This design was run with modified .lib files in place of the original ASAP7 PDK's. Gate delays, capacitances and power were changed (see the excerpt below), so these are not the results of the original ASAP7. The PDK's .lef, .gds and wire RC files are unchanged.

`config.mk`:
```
export PLATFORM = asap7
export DESIGN_NAME = branch_ctrl
export DESIGN_NICKNAME = d
export VERILOG_FILES = /design/src/rtl/branch_ctrl.sv
export SDC_FILE = /design/constraint.sdc
export NUM_CORES = 1
export LEC_CHECK = 0
export ABC_AREA = 0
export BUFFER_PORTS_ARGS = -buffer_cell BUFx4_ASAP7_75t_R
export CAP_MARGIN = 0
export CORE_ASPECT_RATIO = 1.4
export CORE_UTILIZATION = 30
export CORNER = TC
export DETAILED_ROUTE_END_ITERATION = 12
export SLEW_MARGIN = 30
export SYNTH_ARGS = -nofsm -noshare
export SYNTH_HDL_FRONTEND = slang
export SYNTH_SLANG_ARGS = --single-unit
export TC_NLDM_LIB_FILES = /design/modified/asap7sc7p5t_AO_RVT_TT_nldm_211120.lib /design/modified/asap7sc7p5t_INVBUF_RVT_TT_nldm_220122.lib /design/modified/asap7sc7p5t_OA_RVT_TT_nldm_211120.lib /design/modified/asap7sc7p5t_SIMPLE_RVT_TT_nldm_211120.lib /design/modified/asap7sc7p5t_SEQ_RVT_TT_nldm_220123.lib
```
`constraint.sdc`:
```
# times in ps, capacitances in fF
create_clock -name clk -period 310 [get_ports clk]
set_input_delay 31 -clock clk [delete_from_list [all_inputs] [get_ports clk]]
set_output_delay 31 -clock clk [all_outputs]
set_load 2 [all_outputs]
```
`src/rtl/branch_ctrl.sv`:
```
// ID-stage branch sequencer: stalls on unready operands, resolves taken/not-taken,
// produces the branch target, steps over the delay slot and keeps statistics.
module branch_ctrl #(
   parameter int CNT_W = 32
) (
   input  logic             clk,
   input  logic             reset,
   input  logic             hold,
   input  logic             br_valid,
   input  logic [2:0]       br_type,
   input  logic             rs_ready,
   input  logic             rt_ready,
   input  logic [1:0]       AB,
   input  logic [1:0]       AZ,
   input  logic [31:0]      pc_id,
   input  logic [15:0]      imm16,
   output logic             stall,
   output logic             npc_sel,
   output logic [31:0]      target,
   output logic [CNT_W-1:0] br_cnt,
   output logic [CNT_W-1:0] taken_cnt,
   output logic [CNT_W-1:0] stall_cnt
);

   localparam logic [1:0] IDLE = 2'b00;
   localparam logic [1:0] WAIT = 2'b01;
   localparam logic [1:0] SLOT = 2'b10;

   localparam logic [1:0] GT = 2'b10;
   localparam logic [1:0] EQ = 2'b01;
   localparam logic [1:0] LT = 2'b00;

   logic [1:0] state, state_nxt;
   logic       need_rt, ready, taken, active, resolve;

   assign target = pc_id + 32'd4 + {{14{imm16[15]}}, imm16, 2'b00};

   assign need_rt = (br_type == 3'b000) || (br_type == 3'b001);
   assign ready   = rs_ready && (rt_ready || !need_rt);
   assign active  = !reset && !hold;

   always_comb begin
      taken = 1'b0;
      case (br_type)
         3'b000:  taken = (AB == EQ);
         3'b001:  taken = (AB != EQ);
         3'b010:  taken = (AZ != GT);
         3'b011:  taken = (AZ == GT);
         3'b100:  taken = (AZ == LT);
         3'b101:  taken = (AZ != LT);
         default: taken = 1'b0;
      endcase
   end

   // IDLE and WAIT behave identically for a present branch; only SLOT masks it.
   always_comb begin
      resolve   = 1'b0;
      stall     = 1'b0;
      state_nxt = IDLE;
      case (state)
         IDLE, WAIT: begin
            if (br_valid) begin
               if (ready) begin
                  resolve   = active;
                  state_nxt = SLOT;
               end else begin
                  stall     = active;
                  state_nxt = WAIT;
               end
            end
         end
         default: state_nxt = IDLE;
      endcase
   end

   assign npc_sel = resolve && taken;

   always_ff @(posedge clk) begin
      if (reset) begin
         state     <= IDLE;
         br_cnt    <= '0;
         taken_cnt <= '0;
         stall_cnt <= '0;
      end else if (!hold) begin
         state <= state_nxt;
         if (resolve) br_cnt <= br_cnt + 1'b1;
         if (npc_sel) taken_cnt <= taken_cnt + 1'b1;
         if (stall)   stall_cnt <= stall_cnt + 1'b1;
      end
   end

endmodule

```
`asap7_excerpts/config.mk`:
```
# Some lines of asap7/config.mk
# The design's config.mk overrides what is set with ?=.
export DONT_USE_CELLS          = *x1p*_ASAP7* *xp*_ASAP7*
export DONT_USE_CELLS          += SDF* ICG*
export MIN_ROUTING_LAYER       ?= M2
export MIN_CLK_ROUTING_LAYER   ?= M4
export MAX_ROUTING_LAYER       ?= M7
```
`asap7_excerpts/tech.lef`:
```
# Some lines of asap7/lef/asap7_tech_1x_201209.lef
LAYER M2
  TYPE ROUTING ;
  DIRECTION HORIZONTAL ;
  WIDTH 0.018 ;
  PITCH 0.045 0.036 ;
END M2
LAYER M3
  TYPE ROUTING ;
  DIRECTION VERTICAL ;
  PITCH 0.036 ;
  WIDTH 0.018 ;
END M3
LAYER M4
  TYPE ROUTING ;
  DIRECTION HORIZONTAL ;
  PITCH 0.048 ;
  WIDTH 0.024 ;
END M4
LAYER M5
  TYPE ROUTING ;
  DIRECTION VERTICAL ;
  PITCH 0.048 ;
  WIDTH 0.024 ;
END M5
LAYER M6
  TYPE ROUTING ;
  DIRECTION HORIZONTAL ;
  PITCH 0.064 ;
  WIDTH 0.032 ;
END M6
LAYER M7
  TYPE ROUTING ;
  DIRECTION VERTICAL ;
  PITCH 0.064 ;
  WIDTH 0.032 ;
  TYPE ROUTING ;
  DIRECTION VERTICAL ;
END M7
# Some lines of asap7/lef/asap7sc7p5t_28_R_1x_220121a.lef
SITE asap7sc7p5t
  CLASS CORE ;
  SIZE 0.054 BY 0.270 ;
END asap7sc7p5t
```
`asap7_excerpts/setRC.tcl`:
```
# Some lines of asap7/setRC.tcl
# kohm/um and fF/um, for estimates until the routed wires are extracted.
set_layer_rc -layer M2 -resistance 4.62311E-02 -capacitance 1.84542E-01
set_layer_rc -layer M3 -resistance 3.63251E-02 -capacitance 1.53955E-01
set_layer_rc -layer M4 -resistance 2.03083E-02 -capacitance 1.89434E-01
set_layer_rc -layer M5 -resistance 1.93005E-02 -capacitance 1.71593E-01
set_layer_rc -layer M6 -resistance 1.18619E-02 -capacitance 1.76146E-01
set_layer_rc -layer M7 -resistance 1.25311E-02 -capacitance 1.47030E-01
set_wire_rc -signal -resistance 3.23151E-02 -capacitance 1.73323E-01
set_wire_rc -clock -resistance 5.13971E-02 -capacitance 1.44549E-01
```
`asap7_excerpts/modified/cells.lib`:
```
/* modified .lib (not the original values) */
/* An excerpt, not the whole library; the values are the modified ones that the flow read. Cells:
   for some kinds of gate, the type with the most total area after synthesis (run 1). Some cells of
   the worst setup path after synthesis (run 1) are included. Some of that path's arcs have their
   delay table, with only the index points near the path's slews and loads. Where several tables fit
   an arc's edges, the slowest sets its delay; tables that set no delay on this path are left out.
   The other tables are samples, cut to their first index points. All files have the units and
   conditions of the first. Everything else is left out. */
/* /design/modified/asap7sc7p5t_AO_RVT_TT_nldm_211120.lib (modified) */
library (asap7sc7p5t_AO_RVT_TT_nldm_211120) {
  delay_model : table_lookup;
  capacitive_load_unit (1,ff);
  leakage_power_unit : "1pW";
  time_unit : "1ps";
  voltage_unit : "1V";
  nom_voltage : 0.7;
  lu_table_template (delay_template_7x7_x1) {
    variable_1 : input_net_transition;
    variable_2 : total_output_net_capacitance;
  }
  cell (AO21x1_ASAP7_75t_R) {
    area : 0.08748;
    leakage_power () {
      value : 63.0932;
    }
    pin (Y) {
      direction : output;
      function : "(A1 * A2) + (B)";
      max_capacitance : 46.08;
      timing () {
        related_pin : "A1";
        timing_sense : positive_unate;
        timing_type : combinational;
        cell_rise (delay_template_7x7_x1) {
          index_1 ("5, 10, 20");
          index_2 ("0.72, 1.44");
          values ( \
            "9.59224, 11.475", \
            "10.2296, 12.1114", \
            "11.4004, 13.2842" \
          );
        }
      }
    }
    pin (A1) {
      direction : input;
      capacitance : 0.389217;
    }
    pin (A2) {
      direction : input;
      capacitance : 0.399014;
    }
    pin (B) {
      direction : input;
      capacitance : 0.399516;
    }
  }
}
/* /design/modified/asap7sc7p5t_INVBUF_RVT_TT_nldm_220122.lib (modified) */
library (asap7sc7p5t_INVBUF_RVT_TT_nldm_211120) {
  lu_table_template (delay_template_7x7_x1) {
    variable_1 : input_net_transition;
    variable_2 : total_output_net_capacitance;
  }
  cell (BUFx2_ASAP7_75t_R) {
    area : 0.0729;
    leakage_power () {
      value : 113.234;
    }
    pin (Y) {
      direction : output;
      function : "A";
      max_capacitance : 92.16;
      timing () {
        related_pin : "A";
        timing_sense : positive_unate;
        timing_type : combinational;
        cell_fall (delay_template_7x7_x1) {
          index_1 ("5, 10, 20, 40");
          index_2 ("2.88, 5.76");
          values ( \
            "11.1892, 13.9259", \
            "12.0768, 14.8138", \
            "13.9459, 16.6481", \
            "17.3792, 20.127" \
          );
        }
      }
    }
    pin (A) {
      direction : input;
      capacitance : 0.42208;
    }
  }
  cell (INVx1_ASAP7_75t_R) {
    area : 0.04374;
    leakage_power () {
      value : 27.6258;
    }
    pin (Y) {
      direction : output;
      function : "!A";
      max_capacitance : 46.08;
      timing () {
        related_pin : "A";
        timing_sense : negative_unate;
        timing_type : combinational;
        cell_rise (delay_template_7x7_x1) {
          index_1 ("5, 10, 20");
          index_2 ("0.72, 1.44, 2.88");
          values ( \
            "6.42365, 9.15236, 14.4852", \
            "8.0904, 10.8028, 16.101", \
            "10.7817, 14.1998, 19.6831" \
          );
        }
      }
    }
    pin (A) {
      direction : input;
      capacitance : 0.619928;
    }
  }
}
/* /design/modified/asap7sc7p5t_OA_RVT_TT_nldm_211120.lib (modified) */
library (asap7sc7p5t_OA_RVT_TT_nldm_211120) {
  lu_table_template (delay_template_7x7_x1) {
    variable_1 : input_net_transition;
    variable_2 : total_output_net_capacitance;
  }
  cell (OAI21x1_ASAP7_75t_R) {
    area : 0.11664;
    leakage_power () {
      value : 82.6501;
    }
    pin (Y) {
      direction : output;
      function : "(!A1 * !A2) + (!B)";
      max_capacitance : 46.08;
      timing () {
        related_pin : "A1";
        timing_sense : negative_unate;
        timing_type : combinational;
        cell_rise (delay_template_7x7_x1) {
          index_1 ("5, 10");
          index_2 ("0.72, 1.44");
          values ( \
            "5.37243, 6.85433", \
            "6.16127, 7.65804" \
          );
        }
      }
    }
    pin (A1) {
      direction : input;
      capacitance : 1.10128;
    }
    pin (A2) {
      direction : input;
      capacitance : 0.942972;
    }
    pin (B) {
      direction : input;
      capacitance : 1.23818;
    }
  }
}
/* /design/modified/asap7sc7p5t_SIMPLE_RVT_TT_nldm_211120.lib (modified) */
library (asap7sc7p5t_SIMPLE_RVT_TT_nldm_211120) {
  lu_table_template (delay_template_7x7_x1) {
    variable_1 : input_net_transition;
    variable_2 : total_output_net_capacitance;
  }
  power_lut_template (power_template_7x7_x1) {
    variable_1 : input_transition_time;
    variable_2 : total_output_net_capacitance;
  }
  cell (AND2x2_ASAP7_75t_R) {
    area : 0.08748;
    leakage_power () {
      value : 118.331;
    }
    pin (Y) {
      direction : output;
      function : "(A * B)";
      max_capacitance : 92.16;
      timing () {
        related_pin : "B";
        timing_sense : positive_unate;
        timing_type : combinational;
        cell_fall (delay_template_7x7_x1) {
          index_1 ("5, 10");
          index_2 ("1.44, 2.88");
          values ( \
            "13.1152, 15.2504", \
            "14.2816, 16.4286" \
          );
        }
      }
      internal_power () {
        related_pin : "B";
        rise_power (power_template_7x7_x1) {
          index_1 ("5, 10");
          index_2 ("1.44, 2.88, 5.76");
          values ( \
            "0.19786, 0.206817, 0.215989", \
            "0.194038, 0.202897, 0.21228" \
          );
        }
      }
    }
    pin (A) {
      direction : input;
      capacitance : 0.333495;
    }
    pin (B) {
      direction : input;
      capacitance : 0.363162;
    }
  }
  cell (MAJx2_ASAP7_75t_R) {
    area : 0.13122;
    leakage_power () {
      value : 159.279;
    }
    pin (Y) {
      direction : output;
      function : "(A * B) + (A * C) + (B * C)";
      max_capacitance : 92.16;
      timing () {
        related_pin : "A";
        timing_sense : positive_unate;
        timing_type : combinational;
        cell_rise (delay_template_7x7_x1) {
          index_1 ("5, 10, 20");
          index_2 ("1.44, 2.88, 5.76");
          values ( \
            "13.302, 15.6624, 19.6701", \
            "14.2074, 16.5631, 20.5707", \
            "16.193, 18.5395, 22.5466" \
          );
        }
      }
    }
    pin (A) {
      direction : input;
      capacitance : 0.53188;
    }
    pin (B) {
      direction : input;
      capacitance : 1.00366;
    }
    pin (C) {
      direction : input;
      capacitance : 0.853519;
    }
  }
  cell (NAND2x1_ASAP7_75t_R) {
    area : 0.08748;
    leakage_power () {
      value : 75.7255;
    }
    pin (Y) {
      direction : output;
      function : "(!A) + (!B)";
      max_capacitance : 46.08;
      timing () {
        related_pin : "A";
        timing_sense : negative_unate;
        timing_type : combinational;
        cell_rise (delay_template_7x7_x1) {
          index_1 ("5, 10");
          index_2 ("0.72, 1.44, 2.88");
          values ( \
            "6.84889, 8.80526, 12.621", \
            "7.98105, 10.0016, 13.8047" \
          );
        }
      }
    }
    pin (A) {
      direction : input;
      capacitance : 1.02979;
    }
    pin (B) {
      direction : input;
      capacitance : 1.02994;
    }
  }
  cell (NOR2x1_ASAP7_75t_R) {
    area : 0.08748;
    leakage_power () {
      value : 71.3946;
    }
    pin (Y) {
      direction : output;
      function : "(!A * !B)";
      max_capacitance : 46.08;
      timing () {
        related_pin : "A";
        timing_sense : negative_unate;
        timing_type : combinational;
        cell_rise (delay_template_7x7_x1) {
          index_1 ("5, 10, 20");
          index_2 ("0.72, 1.44");
          values ( \
            "5.69764, 7.42002", \
            "6.6207, 8.35668", \
            "8.08626, 10.018" \
          );
        }
      }
    }
    pin (A) {
      direction : input;
      capacitance : 0.791074;
    }
    pin (B) {
      direction : input;
      capacitance : 0.803572;
    }
  }
  cell (OR3x1_ASAP7_75t_R) {
    area : 0.08748;
    leakage_power () {
      value : 65.1991;
    }
    pin (Y) {
      direction : output;
      function : "(A) + (B) + (C)";
      max_capacitance : 46.08;
      timing () {
        related_pin : "C";
        timing_sense : positive_unate;
        timing_type : combinational;
        cell_fall (delay_template_7x7_x1) {
          index_1 ("20, 40, 80");
          index_2 ("1.44, 2.88, 5.76");
          values ( \
            "26.4133, 30.9167, 38.7417", \
            "29.243, 33.7776, 41.5805", \
            "33.3733, 38.0654, 46.0039" \
          );
        }
      }
    }
    pin (A) {
      direction : input;
      capacitance : 0.455462;
    }
    pin (B) {
      direction : input;
      capacitance : 0.425858;
    }
    pin (C) {
      direction : input;
      capacitance : 0.426078;
    }
  }
  cell (OR4x1_ASAP7_75t_R) {
    area : 0.10206;
    pin (Y) {
      direction : output;
      function : "(A) + (B) + (C) + (D)";
      max_capacitance : 46.08;
      timing () {
        related_pin : "C";
        timing_sense : positive_unate;
        timing_type : combinational;
        cell_fall (delay_template_7x7_x1) {
          index_1 ("5, 10, 20");
          index_2 ("1.44, 2.88, 5.76");
          values ( \
            "30.4281, 35.4564, 43.8422", \
            "31.2305, 36.2517, 44.6381", \
            "32.7785, 37.7861, 46.1804" \
          );
        }
      }
    }
    pin (A) {
      direction : input;
      capacitance : 0.459055;
    }
    pin (B) {
      direction : input;
      capacitance : 0.424928;
    }
    pin (C) {
      direction : input;
      capacitance : 0.421788;
    }
    pin (D) {
      direction : input;
      capacitance : 0.436769;
    }
  }
  cell (XNOR2x1_ASAP7_75t_R) {
    area : 0.17496;
    pin (Y) {
      direction : output;
      function : "(A * B) + (!A * !B)";
      max_capacitance : 46.08;
      timing () {
        related_pin : "B";
        timing_sense : positive_unate;
        timing_type : combinational;
        when : "A";
        cell_fall (delay_template_7x7_x1) {
          index_1 ("5, 10, 20, 40");
          index_2 ("0.72, 1.44, 2.88");
          values ( \
            "14.5746, 16.6323, 20.3703", \
            "16.1079, 18.1413, 21.8867", \
            "19.0646, 21.1013, 24.8366", \
            "23.9365, 26.0107, 29.8227" \
          );
        }
      }
    }
    pin (A) {
      direction : input;
      capacitance : 1.398;
    }
    pin (B) {
      direction : input;
      capacitance : 1.39504;
    }
  }
  cell (XNOR2x2_ASAP7_75t_R) {
    area : 0.16038;
    leakage_power () {
      value : 132.461;
    }
    pin (Y) {
      direction : output;
      function : "(A * B) + (!A * !B)";
      max_capacitance : 92.16;
      internal_power () {
        related_pin : "B";
        when : "!A";
        rise_power (power_template_7x7_x1) {
          index_1 ("5, 10");
          index_2 ("1.44, 2.88, 5.76");
          values ( \
            "0.690464, 0.701516, 0.712376", \
            "0.684882, 0.695475, 0.705938" \
          );
        }
      }
    }
    pin (A) {
      direction : input;
      capacitance : 0.894843;
    }
    pin (B) {
      direction : input;
      capacitance : 0.86512;
    }
  }
}
/* /design/modified/asap7sc7p5t_SEQ_RVT_TT_nldm_220123.lib (modified) */
library (asap7sc7p5t_SEQ_RVT_TT_nldm_220123) {
  lu_table_template (delay_template_7x7) {
    variable_1 : input_net_transition;
    variable_2 : total_output_net_capacitance;
  }
  power_lut_template (passive_power_template_7x1) {
    variable_1 : input_transition_time;
  }
  cell (DFFHQNx1_ASAP7_75t_R) {
    area : 0.2916;
    leakage_power () {
      value : 241.224;
    }
    pin (QN) {
      direction : output;
      function : "IQN";
      max_capacitance : 46.08;
      timing () {
        related_pin : "CLK";
        timing_sense : non_unate;
        timing_type : rising_edge;
        cell_rise (delay_template_7x7) {
          index_1 ("5, 10");
          index_2 ("0.72, 1.44, 2.88");
          values ( \
            "26.7248, 29.5023, 34.0261", \
            "27.7084, 30.4891, 35.0138" \
          );
        }
      }
    }
    pin (CLK) {
      direction : input;
      capacitance : 0.427262;
      internal_power () {
        when : "(!D * !QN)";
        fall_power (passive_power_template_7x1) {
          index_1 ("5, 10, 20");
          values ( \
            "0.59679, 0.593221, 0.587086" \
          );
        }
      }
    }
    pin (D) {
      direction : input;
      capacitance : 0.50294;
    }
    ff (IQN,IQNN) {
      clocked_on : "CLK";
      next_state : "!D";
    }
  }
}
```
The following results are with the modified .lib, not the original.
Word-level counts from Yosys, hierarchy flattened
Index checks and enable logic that the tools add are counted.
W data, S select, Z words.
{ "classes": {"n_addsub": 5, "n_eq_ne": 10, "mux": 10, "bitwise": 1, "n_reduce_logical": 16} }
{ "op_table": {"columns": ["operator", "count"], "rows": [
  ["$add A32 B1 Y32 const B", 3],
  ["$add A32 B3 Y32 const B", 1],
  ["$add A32 B32 Y32", 1],
  ["$eq A3 B2 Y1 const B", 2],
  ["$eq A3 B3 Y1 const B", 2],
  ["$mux W1", 6],
  ["$mux W2", 3],
  ["$pmux W1 S6", 1],
  ["$reduce_and A2 Y1", 3],
  ["$eq A2 B1 Y1 const B", 2],
  ["$logic_not A2 Y1", 2],
  ["$eq A3 B1 Y1 const B", 1],
  ["$logic_and A1 B1 Y1", 3],
  ["$logic_not A1 Y1", 3],
  ["$logic_not A3 Y1", 1],
  ["$eq A2 B2 Y1 const B", 1],
  ["$logic_or A1 B1 Y1", 2],
  ["$ne A2 B1 Y1 const B", 1],
  ["$ne A2 B2 Y1 const B", 1],
  ["$reduce_bool A2 Y1", 1],
  ["$reduce_or A2 Y1", 1],
  ["$not A1 Y1", 1]
]} }
{ "word_totals": {"ff_bits": 98, "input_bits": 61, "output_inout_bits": 130, "wordCells": 46} }

Logic depth before layout (Yosys ltp)
Gate-level depths: netlist (run 1).
{ "depth": {"word_depth": 10, "mapped_depth": 11, "depth_no_buf": 11} }

Worst setup path after synthesis (run 1)
Ideal clock, no wire load.
{ "synth_path": {"path_kind": "input to register", "start": "in reset", "end": "reg stall_cnt[31]", "setup_time_ps": 2.7, "t_arrival_ps": 261.8, "required_ps": 307.3, "slack_ps": 45.5, "stages": 9, "n_path_buf": 2, "cell_sequence": "BUFx2 OR5x1 BUFx2 OR4x1 OR3x1 OR3x1 OR5x1 XNOR2x1 AND2x2"} }
{ "synth_between": {"elab_chain_len": 6} }
{ "synth_rtl": {"columns": ["element", "line_no", "rtl"], "rows": [
  ["start, declared", "7", "input logic reset,"],
  ["$logic_not A1 Y1", "40", "assign active = !reset && !hold;"],
  ["$logic_and A1 B1 Y1", "40", null],
  ["$mux W1", "63", "if (ready) begin"],
  ["$mux W1", "62", "if (br_valid) begin"],
  ["$mux W1", "60", "case (state)"],
  ["$reduce_and A2 Y1 (no line)", null, null],
  ["end signal, assigned", "88", "if (stall) stall_cnt <= stall_cnt + 1'b1;"],
  ["end, declared", "22", "output logic [CNT_W-1:0] stall_cnt"]
]} }
Several ways; a longest one is shown, not always the timed one.
A chain may end at the register's enable or synchronous reset.

Final worst setup path (run 1)
{ "layout_path": {"start": "in pc_id[5]", "end": "out target[31]"} }
{ "layout_between": {"elab_chain_len": 2} }
{ "layout_rtl": {"columns": ["element", "line_no", "rtl"], "rows": [
  ["start, declared", "15", "input logic [31:0] pc_id,"],
  ["$add A32 B3 Y32", "36", "assign target = pc_id + 32'd4 + {{14{imm16[15]}}, imm16, 2'b00};"],
  ["$add A32 B32 Y32", "36", null],
  ["end, declared", "19", "output logic [31:0] target,"]
]} }
Every way passes these cells.

Use of the excerpt's cells after synthesis (run 1)
{ "synth_cell_usage": {"columns": ["cell_type", "count", "total_area_um2"], "rows": [
  ["DFFHQNx1", 97, 28.285],
  ["XNOR2x2", 72, 11.547],
  ["AND2x2", 80, 6.998],
  ["INVx1", 129, 5.642],
  ["BUFx2", 74, 5.395],
  ["OR3x1", 51, 4.461],
  ["OR4x1", 43, 4.389],
  ["OAI21x1", 28, 3.266],
  ["NAND2x1", 37, 3.237],
  ["AO21x1", 29, 2.537],
  ["NOR2x1", 16, 1.400],
  ["MAJx2", 6, 0.787],
  ["XNOR2x1", 4, 0.700],
  ["other types (20)", 205, 23.474],
  ["total", 871, 102.118]
]} }

Worst setup path after synthesis (run 1), arc by arc
Ideal clock, no wire load.
{ "synth_path_start": {"path_kind": "input to register", "input_arrival_ps": 31.0} }
{ "synth_arcs": {"columns": ["cell_type", "pins", "edge_in_out", "in_slew_ps", "fanout", "load_cap_fF", "cell_delay_ps"], "rows": [
  ["BUFx2", "A to Y", "fall to fall", 0.0, 9, 4.53, 11.9],
  ["OR5x1", "D to Y", "fall to fall", 10.2, 1, 0.42, 33.4],
  ["BUFx2", "A to Y", "fall to fall", 10.6, 6, 3.98, 13.2],
  ["OR4x1", "C to Y", "fall to fall", 9.3, 5, 2.93, 36.3],
  ["OR3x1", "B to Y", "fall to fall", 22.1, 5, 3.51, 32.8],
  ["OR3x1", "C to Y", "fall to fall", 22.9, 5, 3.06, 31.8],
  ["OR5x1", "D to Y", "fall to fall", 20.7, 2, 1.77, 41.2],
  ["XNOR2x1", "B to Y", "fall to fall", 18.2, 1, 0.36, 17.5],
  ["AND2x2", "B to Y", "fall to fall", 8.8, 1, 0.50, 12.6]
]} }
{ "synth_capture": {"t_arrival_ps": 261.8, "required_ps": 307.3, "slack_ps": 45.5} }

The following results are with the modified .lib, not the original.
==> results of run 1 <==
worst paths after layout:
path,from,endpoint,cells after the start
setup reg to reg,br_cnt[2]$_SDFFE_PP0P_,br_cnt[17]$_SDFFE_PP0P_,8
setup / recovery,pc_id[5],target[31],12
hold / removal,reset,br_cnt[26]$_SDFFE_PP0P_,2
hold reg to reg,stall_cnt[12]$_SDFFE_PP0P_,stall_cnt[13]$_SDFFE_PP0P_,2
cell usage in the layout (no fill, tap or decap), types with 6 or more instances in the layout:
| cell type | n |
|---|---|
| XOR2x2 | 35 |
| AND3x1 | 62 |
| OAI21x1 | 28 |
| BUFx8 | 9 |
| MAJx2 | 6 |
| OR4x1 | 43 |
| AO21x1 | 29 |
| OR3x1 | 51 |
| AND4x1 | 9 |
| NOR2x1 | 16 |
| AND2x2 | 80 |
| XNOR2x2 | 72 |
| DFFHQNx1 | 97 |
| OA211x2 | 15 |
| OR2x2 | 28 |
| BUFx4 | 186 |
| OA21x2 | 9 |
| NAND2x1 | 37 |
| OR5x1 | 17 |
| INVx1 | 129 |
| AO32x1 | 10 |
sequential cells by signal, summed over array words and instances, names as in the netlist:
| register | flops |
|---|---|
| stall_cnt | 32 |
| br_cnt | 32 |
| taken_cnt | 32 |
| state | 1 |
stage by stage:
stage               cells  total power, mW  setup WS [ps]  utilization (%)  hold slack, ps
floorplan             871            0.586           45.5                -            36.4
global placement     1146            0.668           15.9             35.9            37.6
detailed placement   1146            0.668           15.8             35.9            37.8
CTS                  1162            0.919           15.7             36.7            16.1
global route         1162            0.937           6.57             36.7            17.4
finish               1162            0.912           15.3             36.7            18.1
logic make-up (layout without fill, tap and decap cells):
family	count (synthesis)	after routing	share of synthesized area (%)
AOI/OAI and AO/OA	104	104	11.5
buffers and inverters	204	335	10.9
and+or+nand+nor	346	346	31.0
adders and majority gates	9	9	1.37
DFF	97	97	27.7
xor gates and xnor gates	111	111	17.5
area by class of cell:
| class | instances | area share (%) |
|---|---|---|
| Timing Repair Buffer | 189 | 15.6 |
| Clock inverter | 6 | 0.851 |
| Inverter | 130 | 4.62 |
| Sequential cell | 97 | 22.9 |
| Multi-Input combinational cell | 570 | 50.9 |
| Clock buffer | 10 | 1.37 |
| Tap cell | 160 | 3.78 |
layer usage:
metal	part of all wire, %	vias to the layer above	track usage (%)
M5	4.1	0	1.87
M7	0	-	0
M2	35	3987	12.8
M3	52	324	14.3
M4	8.6	100	2.81
M1	-	3088	-
M6	0	0	0
where the power goes:
part	switching [mW]	internal [mW]	total, mW	leakage, nW
Clock	0.137	0.118	0.255	2.33
Sequential	0.000591	0.391	0.392	22.3
Combinational	0.0947	0.171	0.266	71.2
Total	0.232	0.680	0.912	95.8
==> run metrics, run 1 <==
pin count of the biggest net entering global routing 89; Clock Sinks 97; first-pass GRT wire length 3560 um; multi-input logic area 62.7 um^2; number of global-route vias before repair 7,302; setup violators final 0; TNS Setup 0 ps; Pleak 95.8 nW; synth-to-layout area growth 20.8%; yosys warns 1; Period Utilization, post-route 95.1%; Fin Clk Skew 2.69 ps; Post-DP HPWL 1880 um; Fmax 3.39 GHz; area leader, netlist DFFHQNx1; grt ovf 0; fin area 123 um^2; M3 wire length 1190 um; die height 23.8 um; DR iter-0 viols 96; CP max stage cell OR5x1; Crit. End Element output pin; Seq/Total Area, Yosys 27.7%; Top delay family on crit path compound AO/OA/AOI/OAI gates; Synth async-reset ratio 0%; synthesized instance count 871; setup repair after global routing missed its margin false; worst skew pair latency 29 ps; Pre-antenna DRT Iters 4; Die W 17.6 um; Vias/cell 6.45; CTS tree built; CTS root buf BUFx8; Core ar. 336 um^2; Tmin final 295 ps; mean post-synth cell area 0.117 um^2; Slew Limit Headroom 69.8%; most instantiated library cell after synthesis INVx1; nets 1,061; cts bufs inserted 9; top cell type's share of synthesized area 27.7%; Placer Congestion 0.550; final slew viol count 0; data required time of the critical path 279 ps; initial cell density of the core 30.4%; gr usage total 6.54%; DP Area 121 um^2; VDD IR-drop max 0.00255 V; count of different cell masters after synthesis 33; CTS clk-pin slew, worst paths 10 ps; Top FF cell, synth DFFHQNx1; final hold violations 0; # Post-CTS Setup Buffers 0; Resized cells post-CTS 0; CP arrival 264 ps; share of cells above drive strength 1 45.5%; Yosys reg bits 97; most used cell, CP OA211x2; top cells by count, synth INVx1, DFFHQNx1, AND2x2; syn nets 935; H-Tree Depth 3; synth top area cells DFFHQNx1, XNOR2x2, AND2x2, INVx1, XOR2x2; DRC Markers 0; crit-path max FO 5; routed length on M4 197 um; die area 419 um^2; buffers plus inverters on the worst setup path 3; Routed Antenna Nets 0; via count 7,499; worst min path class input pin to flip-flop; Hold-fix buffers, CTS 0; DR WL/cell 1.98 um; R2R setup slack 36 ps; crit path cell chain BUFx4, AND2x2, FAx1, INVx1, OA211x2, OA211x2, OA211x2, AND4x1, OR5x1, OA211x2, XNOR2x2, BUFx4; WL M2 814 um; Mapped Area 102 um^2; fill count 1,638; Pwr Density 7400 nW/um^2; FF+latch area 28.3 um^2; io pins 191; num rows 80; antenna cells 0; routed wire length 2300 um; Worst path max stage delay 34 ps; outcome finished, final reports clean; clk buf depth 2; MaxCap Viol Count 0; Startpoint Class input pin; Least-Margin Pin Slew 96.8 ps; crit path kind input pin to output pin; I/O Buffers 186
Note: power is estimated with default switching activity, not from simulation.
==> run 2: changes to the inputs <==
--- a/config.mk
+++ b/config.mk
@@ -8,10 +8,14 @@
 export ABC_AREA = 0
 export BUFFER_PORTS_ARGS = -buffer_cell BUFx4_ASAP7_75t_R
 export CAP_MARGIN = 0
+export CELL_PAD_IN_SITES_DETAIL_PLACEMENT = 1
+export CELL_PAD_IN_SITES_GLOBAL_PLACEMENT = 1
 export CORE_ASPECT_RATIO = 1.4
 export CORE_UTILIZATION = 30
 export CORNER = TC
+export CTS_BUF_LIST = BUFx4_ASAP7_75t_R BUFx8_ASAP7_75t_R BUFx16f_ASAP7_75t_R
 export DETAILED_ROUTE_END_ITERATION = 12
+export PLACE_DENSITY_LB_ADDON = 0.1
 export SLEW_MARGIN = 30
 export SYNTH_ARGS = -nofsm -noshare
 export SYNTH_HDL_FRONTEND = slang
The following results are with the modified .lib, not the original.
==> run metrics, run 2 (synthesized netlist as in run 1, its figures left out) <==
cts bufs inserted 9 (unchanged); Reg2Reg Depth 8 (unchanged); final slew viol count 0 (unchanged); Pre-antenna DRT Iters 4 (unchanged); M3 wire length 1140 um (-3.7%); Clock Sinks 97 (unchanged); WL M2 902 um (+11%); DP Area 121 um^2 (+0.22%); Post-DP HPWL 1920 um (+1.9%); MaxCap Viol Count 0 (unchanged); routed length on M4 200 um (+1.5%); synth-to-layout area growth 20.7% (about the same); CTS clk-pin slew, worst paths 10 ps (about the same); grt ovf 0 (unchanged); H-Tree Depth 3 (unchanged); Fmax 3.36 GHz (-1.0%); data required time of the critical path 279 ps (about the same); Die W 17.6 um (unchanged); I/O Buffers 186 (unchanged); share of cells above drive strength 1 45.6% (+0.11 points); Tmin final 298 ps (+2.97 ps); setup violators final 0 (unchanged); TNS Setup 0 ps (unchanged); Non-Filler Instances 1,164 (+0.17%); routed wire length 2360 um (+2.7%); gr usage total 6.84% (+0.30 points); Routed Antenna Nets 0 (unchanged); Period Utilization, post-route 96.0% (+0.96 points); number of global-route vias before repair 7,678 (+5.1%); fill count 2,040 (+25%); io pins 191 (unchanged); Pwr Density 7310 nW/um^2 (-1.2%); Vias/cell 6.40 (-0.89%); Placer Congestion 0.549 (-0.20%); via count 7,445 (-0.72%); first-pass GRT wire length 3710 um (+4.2%); antenna cells 0 (unchanged); Hold-fix buffers, CTS 0 (unchanged); most frequent cells in the layout BUFx4, INVx1, DFFHQNx1, AND2x2, XNOR2x2; setup repair after global routing missed its margin false; Slew Limit Headroom 68.5% (-1.2 points); CP arrival 267 ps (+3 ps); DRC Markers 0 (unchanged); initial cell density of the core 30.4% (unchanged); num rows 80 (unchanged); Startpoint Class input pin; DR iter-0 viols 105 (+9.4%); R2R Path End br_cnt[31]$_SDFFE_PP0P_; worst skew pair latency 29 ps (about the same); HP Start reset; top sig layer M5; # Post-CTS Setup Buffers 0 (unchanged); Resized cells post-CTS 0 (unchanged); crit-path max FO 5 (unchanged); Reg-to-Reg Start br_cnt[11]$_SDFFE_PP0P_; outcome finished, final reports clean; multi-input logic area 62.7 um^2 (unchanged); fin area 123 um^2 (about the same); Core ar. 336 um^2 (unchanged); nets 1,064 (+0.28%); Least-Margin Pin Slew 101 ps (+3.94 ps); commonest non-fill, non-tap cell in the layout BUFx4; FF+latch area 28.3 um^2 (unchanged); Top Registers br_cnt x32, stall_cnt x32, taken_cnt x32; crit path kind input pin to output pin; worst min path class input pin to flip-flop; Pleak 96.3 nW (+0.48%); clk buf depth 2 (unchanged); CP max stage cell OR5x1; VDD IR-drop max 0.00236 V (-7.7%); WHS Path Cells 2 (unchanged); R2R setup slack 44 ps (+9 ps); CTS root buf BUFx8; Crit. End Element output pin; CTS tree built; placed cells 1,149 (+0.26%); die area 419 um^2 (unchanged); minimum hold slack 18.6 ps (+0.484 ps); Fin Clk Skew 2.99 ps (+0.304 ps); crit path cell chain BUFx4, AND2x2, FAx1, INVx1, OA211x2, OA211x2, OA211x2, AND4x1, OR5x1, OA211x2, XNOR2x2, BUFx4; Power Total 0.901 mW (-1.3%); most used cell, CP OA211x2; hold path endpoint br_cnt[26]$_SDFFE_PP0P_; pin count of the biggest net entering global routing 89 (unchanged); final hold violations 0 (unchanged); die height 23.8 um (unchanged); DR WL/cell 2.03 um (+2.5%); Worst path max stage delay 34 ps (about the same)
[run 2: cell types whose count changed in the layout (fill, tap and decap cells not counted), sizes merged]
cell	delta
CKINVDC	-1
BUF	+3
[run 2: worst max-delay path by stage]
| stage | start | endpoint | slack [ps] | cells after the start |
|---|---|---|---|---|
| after floorplan | reset | stall_cnt[31]$_SDFFE_PP0P_ | 46 | 9 |
| after global placement | pc_id[5] | target[31] | 16 | 12 |
| after detailed placement | pc_id[5] | target[31] | 13 | 12 |
| after CTS | pc_id[5] | target[31] | 13 | 12 |
| after global routing | pc_id[5] | target[31] | 6 | 12 |
| final | pc_id[5] | target[31] | 12 | 12 |
[run 2: cell type report]
| class | count | area share, % |
|---|---|---|
| Clock inverter | 5 | 0.532 |
| Tap cell | 160 | 3.78 |
| Inverter | 130 | 4.62 |
| Timing Repair Buffer | 192 | 15.8 |
| Clock buffer | 10 | 1.42 |
| Multi-Input combinational cell | 570 | 50.9 |
| Sequential cell | 97 | 22.9 |
[run 2: metal layers]
| metal | GRT usage (%) | vias up |
|---|---|---|
| M1 | - | 3092 |
| M2 | 14.1 | 3947 |
| M3 | 14.1 | 300 |
| M4 | 3.03 | 106 |
| M5 | 2.21 | 0 |
| M6 | 0 | 0 |
| M7 | 0 | - |
[run 2: worst max-delay path: cells and delay by family]
kind / cells / cell delay (ps)
compound gates: 4 / 76
simple gates: 3 / 62
buf+inv: 3 / 40
fa+ha+maj: 1 / 32
xor+xnor: 1 / 23
[run 2: per-stage QoR]
step	util, %	worst slack [ps]
final	36.7	12.3
after floorplan	-	45.5
after global placement	36.0	15.6
after global routing	36.7	5.84
after CTS	36.7	12.8
after detailed placement	36.0	12.7
[run 2: power by group]
| part | leakage, nW | total (mW) | internal, mW | switching [mW] |
|---|---|---|---|---|
| Combinational | 71.8 | 0.264 | 0.171 | 0.0933 |
| Clock | 2.27 | 0.245 | 0.117 | 0.128 |
| Sequential | 22.3 | 0.392 | 0.391 | 0.000547 |
| Total | 96.3 | 0.901 | 0.679 | 0.222 |
